### src/rtl/alu_pkg.sv
// Shared ALU definitions: default operand width and the result-mux opcode set.
// The XNOR opcode is consumed by the ALU mux; the logic-op units only use the width.
package alu_pkg;

    localparam int ALU_WIDTH_DEFAULT = 4;
    localparam int ALU_WIDTH_MAX     = 64;

    typedef enum logic [2:0] {
        ALU_OP_AND  = 3'd0,
        ALU_OP_OR   = 3'd1,
        ALU_OP_XOR  = 3'd2,
        ALU_OP_XNOR = 3'd3
    } alu_op_e;

    function automatic logic alu_op_is_logic(input alu_op_e op);
        return (op == ALU_OP_AND) || (op == ALU_OP_OR) ||
               (op == ALU_OP_XOR) || (op == ALU_OP_XNOR);
    endfunction

endpackage

### src/rtl/xnor_flag_calc.sv
// Combinational all-ones / all-zeros reduction of a WIDTH-bit vector.
// Shared by the logic-op units to build their ALU status flags.
module xnor_flag_calc
    import alu_pkg::*;
#(
    parameter int WIDTH = ALU_WIDTH_DEFAULT
) (
    input  logic [WIDTH-1:0] vec_i,
    output logic             all_ones_o,
    output logic             all_zeros_o
);

    assign all_ones_o  = &vec_i;
    assign all_zeros_o = ~|vec_i;

endmodule

### src/rtl/xnor_gate.sv
// Registered bitwise XNOR unit with valid, equality and zero flags (1-cycle latency).
// Optional macro XNOR_GATE_MASK_EN adds a per-bit result mask input.
module xnor_gate
    import alu_pkg::*;
#(
    parameter int WIDTH = ALU_WIDTH_DEFAULT
) (
    input  logic             clk,
    input  logic             rst,
    input  logic             in_valid,
    input  logic [WIDTH-1:0] A,
    input  logic [WIDTH-1:0] B,
`ifdef XNOR_GATE_MASK_EN
    input  logic [WIDTH-1:0] mask,
`endif
    output logic [WIDTH-1:0] result,
    output logic             out_valid,
    output logic             eq_flag,
    output logic             zero_flag
);

    logic [WIDTH-1:0] xnor_raw;
    logic [WIDTH-1:0] result_c;
    logic             eq_c;
    logic             zero_c;

    logic [WIDTH-1:0] result_q, result_d;
    logic             valid_q, valid_d;
    logic             eq_q, eq_d;
    logic             zero_q, zero_d;

    assign xnor_raw = ~(A ^ B);

`ifdef XNOR_GATE_MASK_EN
    logic [WIDTH-1:0] eq_vec;
    logic             eq_vec_zero_unused;
    logic             res_ones_unused;

    // Masked-off bits are forced to 1 for equality so they never veto eq_flag.
    assign result_c = xnor_raw & mask;
    assign eq_vec   = xnor_raw | ~mask;

    xnor_flag_calc #(.WIDTH(WIDTH)) u_eq_calc (
        .vec_i       (eq_vec),
        .all_ones_o  (eq_c),
        .all_zeros_o (eq_vec_zero_unused)
    );

    xnor_flag_calc #(.WIDTH(WIDTH)) u_zero_calc (
        .vec_i       (result_c),
        .all_ones_o  (res_ones_unused),
        .all_zeros_o (zero_c)
    );
`else
    assign result_c = xnor_raw;

    xnor_flag_calc #(.WIDTH(WIDTH)) u_flag_calc (
        .vec_i       (result_c),
        .all_ones_o  (eq_c),
        .all_zeros_o (zero_c)
    );
`endif

    always_comb begin
        result_d = result_q;
        eq_d     = eq_q;
        zero_d   = zero_q;
        valid_d  = 1'b0;
        if (in_valid) begin
            result_d = result_c;
            eq_d     = eq_c;
            zero_d   = zero_c;
            valid_d  = 1'b1;
        end
    end

    // Reset clears result to 0 rather than the XNOR of zero operands.
    always_ff @(posedge clk) begin
        if (rst) begin
            result_q <= '0;
            valid_q  <= 1'b0;
            eq_q     <= 1'b0;
            zero_q   <= 1'b0;
        end else begin
            result_q <= result_d;
            valid_q  <= valid_d;
            eq_q     <= eq_d;
            zero_q   <= zero_d;
        end
    end

    assign result    = result_q;
    assign out_valid = valid_q;
    assign eq_flag   = eq_q;
    assign zero_flag = zero_q;

endmodule

### config.mk
export PLATFORM = ihp-sg13g2
export DESIGN_NAME = xnor_gate
export DESIGN_NICKNAME = d
export VERILOG_FILES = /design/src/rtl/alu_pkg.sv /design/src/rtl/xnor_flag_calc.sv /design/src/rtl/xnor_gate.sv
export SDC_FILE = /design/constraint.sdc
export NUM_CORES = 1
export LEC_CHECK = 0
export BUFFER_PORTS_ARGS = -buffer_cell sg13g2_buf_2
export CORE_AREA = 18 18 81 84
export DETAILED_ROUTE_END_ITERATION = 16
export DIE_AREA = 0 0 99 102
export PLACE_DENSITY_LB_ADDON = 0.05
export SLEW_MARGIN = 15
export SYNTH_ARGS = -nofsm -noshare
export SYNTH_HDL_FRONTEND = slang
export SYNTH_SLANG_ARGS = --single-unit
### constraint.sdc
create_clock -name clk -period 0.8 [get_ports clk]
set_input_delay 0.16 -clock clk [delete_from_list [all_inputs] [get_ports clk]]
set_output_delay 0.16 -clock clk [all_outputs]
set_load 0.01 [all_outputs]
Word-level counts from Yosys, hierarchy flattened:

Index checks and enable logic that the tools add are counted.

* reduce and logical (&&, ||, !) cells: 3
* bitwise logic cells: 2
* muxes and demuxes: 1

Operators with widths (number)
* inverter 4 bit: 1
* AND reduction 4 bit: 1
* OR reduction 4 bit: 1
* XOR 4 bit: 1
* logical NOT 1 bit: 1
* two-way mux 1 bit: 1

* output and inout bits: 7
* flip-flop bits (word level): 7
* logic and storage cells: 10
* input bits: 11

Longest topological paths before layout:

Gate-level depths: netlist of the first run.

* depth in word-level cells: 4
* depth in mapped cells: 4
* depth with buffers taken out: 3

Modules after synthesis:

Synthesis of the first run repeated with hierarchy kept, for this count alone.

* cell total of the unflattened synthesis: 34
* area total of the unflattened synthesis: 629.6 sq um

Modules (own cells, without submodules)
* xnor_gate: sequential area each 342.9 sq um, area each 593.3 sq um, cells an instance 32, instances 1
* xnor_flag_calc: sequential area each 0.0 sq um, area each 36.3 sq um, cells an instance 2, instances 1

Worst setup path after synthesis of the first run:

Ideal clock, no wire load.

* path kind: input-to-reg
* start point: input port A[1]
* end point: register zero_q, in the netlist zero_flag
* path buffers: 0
* setup time: 117 ps
* setup slack: 149 ps
* stages on the path: 3
* required time: 683 ps
* arrival: 534 ps
* cells stage by stage: xnor2_1 > nor4_1 > a21o_1

* longest elaborated chain between the ends: 4

RTL lines
* from (decl): line xnor_gate.sv:11 `input logic [WIDTH-1:0] A,`
* XOR 4 bit: line xnor_gate.sv:32 `assign xnor_raw = ~(A ^ B);`
* inverter 4 bit: line xnor_gate.sv:32
* OR reduction 4 bit: line xnor_flag_calc.sv:14 `assign all_zeros_o = ~|vec_i;`
* logical NOT 1 bit: line xnor_flag_calc.sv:14
* to (signal assigned): line xnor_gate.sv:88 `zero_q <= zero_d;`
* to (decl): line xnor_gate.sv:30 `logic zero_q, zero_d;`

Every way passes these cells.
A chain may end at the register's enable or synchronous reset.

Final worst setup path of the first run:

Same ends and word-level chain as after synthesis.

==> results.py, run 1 <==
metrics = {
    "logic_synthesis": {
        "syn_inst": 34,
        "synth_area_um2": 606,
        "yosysWarnings": 1,
        "synth_cell_type_count": 12,
        "ys_seq_elements": 7,
        "syn_area_per_cell_um2": 17.8,
        "yosysSeqAreaShare_pct": 56.6,
    },
    "flow_run": {
        "cap_violations": 0,
    },
    "sta": {
        "finalSetupTns_ps": 0,
        "hold_viol_final": 0,
        "setup_viol": 0,
        "fin_ws_ps": 136,
        "skew_ps": 0,
        "fmax_mhz": 1510,
        "drv_fanout": 0,
        "min_period_over_period_pct": 82.9,
        "maxSlewViolCount": 0,
        "rsz0062_at_grt": "false",
        "min_period_ps": 664,
        "tightest_slew_ps": 164,
        "relSlewSlack_pct": 93.5,
    },
    "route": {
        "route.vias.total": 276,
        "firstDrtPassIters": 3,
        "remaining_drc_errors": 0,
        "viasPerCell": 4.45,
        "ant_nets": 0,
        "drtIter0Drc": 20,
        "wl_per_cell_um": 21.8,
        "routed_wl_um": 1350,
    },
    "setup_path": {
        "r2r-start": "result[2]",
        "path_buf_inv": 1,
        "cp-end-kind": "flop",
        "cp.required_ps": 840,
        "start_kind": "input port",
        "critical_path.cell_chain": "buf_2 > xnor2_1 > nor4_1 > a21o_1",
        "r2r_cells": 3,
        "cp_slowest_cell": "nor4_1",
        "arrival_ps": 700,
        "crit_family": "simple AND/OR/NAND/NOR gates",
        "path_max_fanout": 3,
        "reg2reg_to": "result[2]",
        "r2r_slack_ps": 280,
        "path_class": "input port to flop",
        "cp_slowest_stage_delay_ps": 200,
    },
    "floorplanning": {
        "die-height_um": 102,
        "die_w_um": 99,
        "num_io_pins": 18,
        "core-area_um2": 4010,
        "start_util_pct": 15.1,
        "row_count": 17,
        "nWellTaps": 0,
        "dieArea_um2": 10100,
    },
    "placed_design": {
        "placed_cell_area_um2": 818,
        "io_buffer_count": 17,
        "place.gp.congestion": 0.489,
        "place_ws_ps": -24.5,
        "dp_cells": 58,
    },
    "power_and_ir_drop": {
        "peakVddDrop_mv": 7.62,
        "p_leak_nw": 197,
        "pwr_density_cell_nw_per_um2": 876,
    },
    "global_route": {
        "use_metal3_pct": 3.75,
        "grt_pass1_vias": 318,
        "grt_start_max_net_pins": 8,
        "grt-ovfl-total": 0,
        "track_usage_pct": 2.15,
        "use_metal2_pct": 4.94,
        "top_usage_layer": "Metal2",
        "grt_pass1_wl_um": 2100,
        "antenna_found_initial": 0,
        "use_metal4_pct": 0,
    },
    "cts": {
        "clk_pin_slew_worst_paths_ps": 50,
        "cts_resized": 0,
        "ctsHoldBuffers": 0,
        "clockRootBuffer": "buf_2",
        "insertion_delay_ps": 150,
        "cts_buffers": 3,
        "clock_path_buffers": 2,
        "cts_tree": "done",
        "postCtsSetupBuffers": 0,
        "htreeDepth": 1,
        "cts.sinks": 7,
    },
    "cells_and_area": {
        "final_common_cell": "buf_2",
        "area_delta_synth_final_pct": 40.4,
        "drive_gt1_share_pct": 33.9,
        "design_area_um2": 851,
        "final_nets": 74,
        "mostFrequentLayoutCells": "20 x buf_2, 7 x dfrbpq_1, 7 x tiehi",
        "antennaDiodeCount": 0,
        "fin_cells": 62,
    },
    "hold_path": {
        "min_path_type": "input port to flop",
        "min_to": "result[0]",
        "holdPathStages": 2,
        "min_from": "rst",
    },
    "outcome": {
        "outcome": "finished, final reports clean",
    },
}
area by class of cell:
| type | instances | area (µm²) |
|---|---|---|
| flip-flops and latches | 7 | 343 |
| tie cells | 7 | 50.8 |
| clock buffers | 3 | 27.2 |
| fillers | 306 | 3160 |
| multi-input cells | 23 | 238 |
| inverters | 2 | 10.9 |
| clock inverters | 1 | 5.44 |
| repair buffers | 19 | 176 |
how the worst max path moves through the flow:
stage | start | to | slack [ps] | depth (start not counted)
CTS | A[1] | zero_flag | 140 | 4
detailed placement | A[1] | zero_flag | -20 | 4
global placement | A[1] | zero_flag | -40 | 4
finish | A[1] | zero_flag | 140 | 4
global route | A[1] | zero_flag | 120 | 4
floorplan | A[1] | zero_flag | 150 | 3
registers in the layout, summed over array words and instances, names as in the netlist:
name / count
result: 4
eq_flag: 1
zero_flag: 1
out_valid: 1
power breakdown:
group	internal, mW	switching (mW)
clock network	0.0779	0.0842
logic	0.0442	0.0420
registers	0.493	0.00430
cells by family after synthesis:
logic type / after synthesis / synth area share, %
other: 1 / 1.20
flip-flops: 7 / 56.6
AO/OA/AOI/OAI: 6 / 10.2
XOR/XNOR: 4 / 9.58
buffers and inverters: 3 / 2.99
AND/OR/NAND/NOR: 13 / 19.5
layer usage:
layer	up-vias	wire length [µm]
Metal1	165	-
Metal2	109	754
Metal3	2	590
Metal4	0	5
Metal5	-	0
metrics by stage:
stage	power, mW	hold WS, ps	utilization [%]
CTS	0.761	183	21.2
floorplan	0.545	216	-
finish	0.745	188	21.2
global route	0.792	186	21.2
global placement	0.592	345	20.4
detailed placement	0.592	338	20.4
Yosys cell counts:
library cell,count,area share (%)
nor2b_1,5,7.5
and4_1,1,2.4
nor2_1,4,4.8
buf_1,1,1.2
xnor2_1,4,9.6
nor4_1,1,1.8
tiehi,1,1.2
nor3_1,2,3.0
a21o_1,2,4.2
inv_1,2,1.8
a21oi_1,4,6.0
dfrbpq_1,7,57
Power figures use the tool's default switching activity.
==> run 2, diff against run 1 <==
- ABC_AREA: unset -> 1
==> run 2 against run 1 <==
Worst hold slack got worse by 33 ps. Routed wire length shrank 1.4%. Via count grew 1.1%. Final area fell by 0.64%. Die area did not move. Area after synthesis grew 1.5%. Critical path type is now flop to output pin. Largest cell class unchanged. Largest power group unchanged.
==> results.py, run 2 <==
metrics = {
    "global_route": {
        "use_metal2_pct": 4.89,
        "use_metal3_pct": 3.57,
        "antenna_found_initial": 0,
        "track_usage_pct": 2.09,
        "use_metal4_pct": 0,
        "grt_pass1_wl_um": 2030,
        "grt_pass1_vias": 315,
        "top_usage_layer": "Metal2",
        "grt_start_max_net_pins": 8,
        "grt-ovfl-total": 0,
    },
    "cts": {
        "clockRootBuffer": "buf_2",
        "cts_tree": "done",
        "insertion_delay_ps": 150,
        "clk_pin_slew_worst_paths_ps": 50,
        "clock_path_buffers": 2,
        "postCtsSetupBuffers": 0,
        "cts_buffers": 3,
        "ctsHoldBuffers": 0,
        "cts.sinks": 7,
        "htreeDepth": 1,
        "cts_resized": 0,
    },
    "floorplanning": {
        "nWellTaps": 0,
        "start_util_pct": 15.3,
        "num_io_pins": 18,
        "row_count": 17,
        "die_w_um": 99,
        "dieArea_um2": 10100,
        "core-area_um2": 4010,
        "die-height_um": 102,
    },
    "setup_path": {
        "reg2reg_to": "eq_flag",
        "start_kind": "flop",
        "cp.required_ps": 640,
        "critical_path.cell_chain": "buf_2",
        "path_max_fanout": 2,
        "r2r_slack_ps": 350,
        "arrival_ps": 440,
        "cp-end-kind": "output pin",
        "cp_slowest_cell": "dfrbpq_1",
        "cp_slowest_stage_delay_ps": 200,
        "path_class": "flop to output pin",
        "r2r_cells": 2,
        "path_buf_inv": 1,
        "r2r-start": "eq_flag",
        "crit_family": "flip-flops",
    },
    "placed_design": {
        "place_ws_ps": 59.0,
        "dp_cells": 59,
        "placed_cell_area_um2": 813,
        "place.gp.congestion": 0.511,
        "io_buffer_count": 17,
        "post-dp-hpwl_um": 1110,
    },
    "logic_synthesis": {
        "ys_seq_elements": 7,
        "yosysWarnings": 1,
        "synth_area_um2": 615,
        "yosysSeqAreaShare_pct": 55.8,
        "synth-main-ff-cell": "dfrbpq_1",
        "synth_top_cell_area_share_pct": 55.8,
        "syn_inst": 36,
        "synthTopCellsByCount": "7 x dfrbpq_1, 7 x nor2_1, 3 x a21oi_1, 3 x o21ai_1, 3 x xnor2_1",
        "ys_top_cells_by_area": "dfrbpq_1 56%, nor2_1 8.3%, xnor2_1 7.1%",
        "synth.largest_area_cell": "dfrbpq_1",
        "syn_area_per_cell_um2": 17.1,
        "synth_cell_type_count": 15,
    },
    "sta": {
        "finalSetupTns_ps": 0,
        "min_period_over_period_pct": 74.7,
        "maxSlewViolCount": 0,
        "relSlewSlack_pct": 93.9,
        "hold_viol_final": 0,
        "drv_fanout": 0,
        "hold_ws_ps": 155,
        "skew_ps": 0,
        "fmax_mhz": 1670,
        "tightest_slew_ps": 154,
        "min_period_ps": 598,
        "setup_viol": 0,
        "rsz0062_at_grt": "false",
        "fin_ws_ps": 202,
    },
    "hold_path": {
        "holdPathStages": 2,
        "min_path_type": "input port to flop",
        "min_from": "rst",
        "min_to": "eq_flag",
    },
    "power_and_ir_drop": {
        "peakVddDrop_mv": 2.57,
        "power_mw": 0.752,
        "pwr_density_cell_nw_per_um2": 890,
        "p_leak_nw": 196,
    },
    "cells_and_area": {
        "final.fill_count": 305,
        "final_core_util_pct": 21.1,
        "mostFrequentLayoutCells": "20 x buf_2, 7 x nor2_1, 7 x dfrbpq_1, 7 x tiehi",
        "design_area_um2": 846,
        "final_common_cell": "buf_2",
        "drive_gt1_share_pct": 41.3,
        "final_nets": 75,
        "fin_cells": 63,
        "largest_reg_flops": 4,
        "antennaDiodeCount": 0,
        "area_delta_synth_final_pct": 37.5,
    },
    "route": {
        "wl_per_cell_um": 21.1,
        "route.vias.total": 279,
        "drtIter0Drc": 11,
        "routed_wl_um": 1330,
        "ant_nets": 0,
        "remaining_drc_errors": 0,
        "firstDrtPassIters": 3,
        "viasPerCell": 4.43,
    },
    "flow_run": {
        "cap_violations": 0,
    },
    "outcome": {
        "outcome": "finished, final reports clean",
    },
}
[run 2: changes by cell type after synthesis, moves of 2 or more]
cell / before / now
nor3_1: 2 / 0
a21o_1: 2 / 0
nor2b_1: 5 / 0
nand2_2: 0 / 2
o21ai_1: 0 / 3
nand2_1: 0 / 2
nor2_1: 4 / 7
[run 2: worst max-delay path by stage]
stage | to | cells past startpoint | start | slack (ps)
after global routing | result[0] | 1 | result[0] | 140
after CTS | result[0] | 1 | result[0] | 190
final | result[0] | 1 | result[0] | 200
after floorplan | eq_flag | 5 | A[3] | 190
after global placement | eq_flag | 6 | A[0] | 40
after detailed placement | eq_flag | 6 | A[0] | 60
[run 2: final cells by class]
cell class / instances / area, µm² / area share, %
clock buffer: 3 / 27.2 / 3.22
multi-input combinational: 25 / 247 / 29.2
tie: 7 / 50.8 / 6.01
clock inverter: 1 / 5.44 / 0.644
timing repair buffer: 17 / 154 / 18.2
inverter: 3 / 18.1 / 2.15
sequential: 7 / 343 / 40.6
[run 2: cells by family (layout without fill, tap and decap cells)]
family	Yosys count	count (layout)	share of synthesized area [%]
other cells	1	7	1.18
buf+inv	3	24	2.95
xor+xnor	4	4	9.44
compound gates	7	7	11.2
flops	7	7	55.8
simple gates	14	14	19.5
[run 2: power breakdown]
part | switching (mW) | internal [mW]
clock | 0.0863 | 0.0779
sequential | 0.00569 | 0.493
combinational | 0.0468 | 0.0417
total | 0.139 | 0.613
[run 2: layer usage]
layer | vias to the layer above | wire (µm)
Metal1 | 165 | -
Metal2 | 114 | 657
Metal3 | 0 | 673
Metal4 | 0 | 0
Metal5 | - | 0
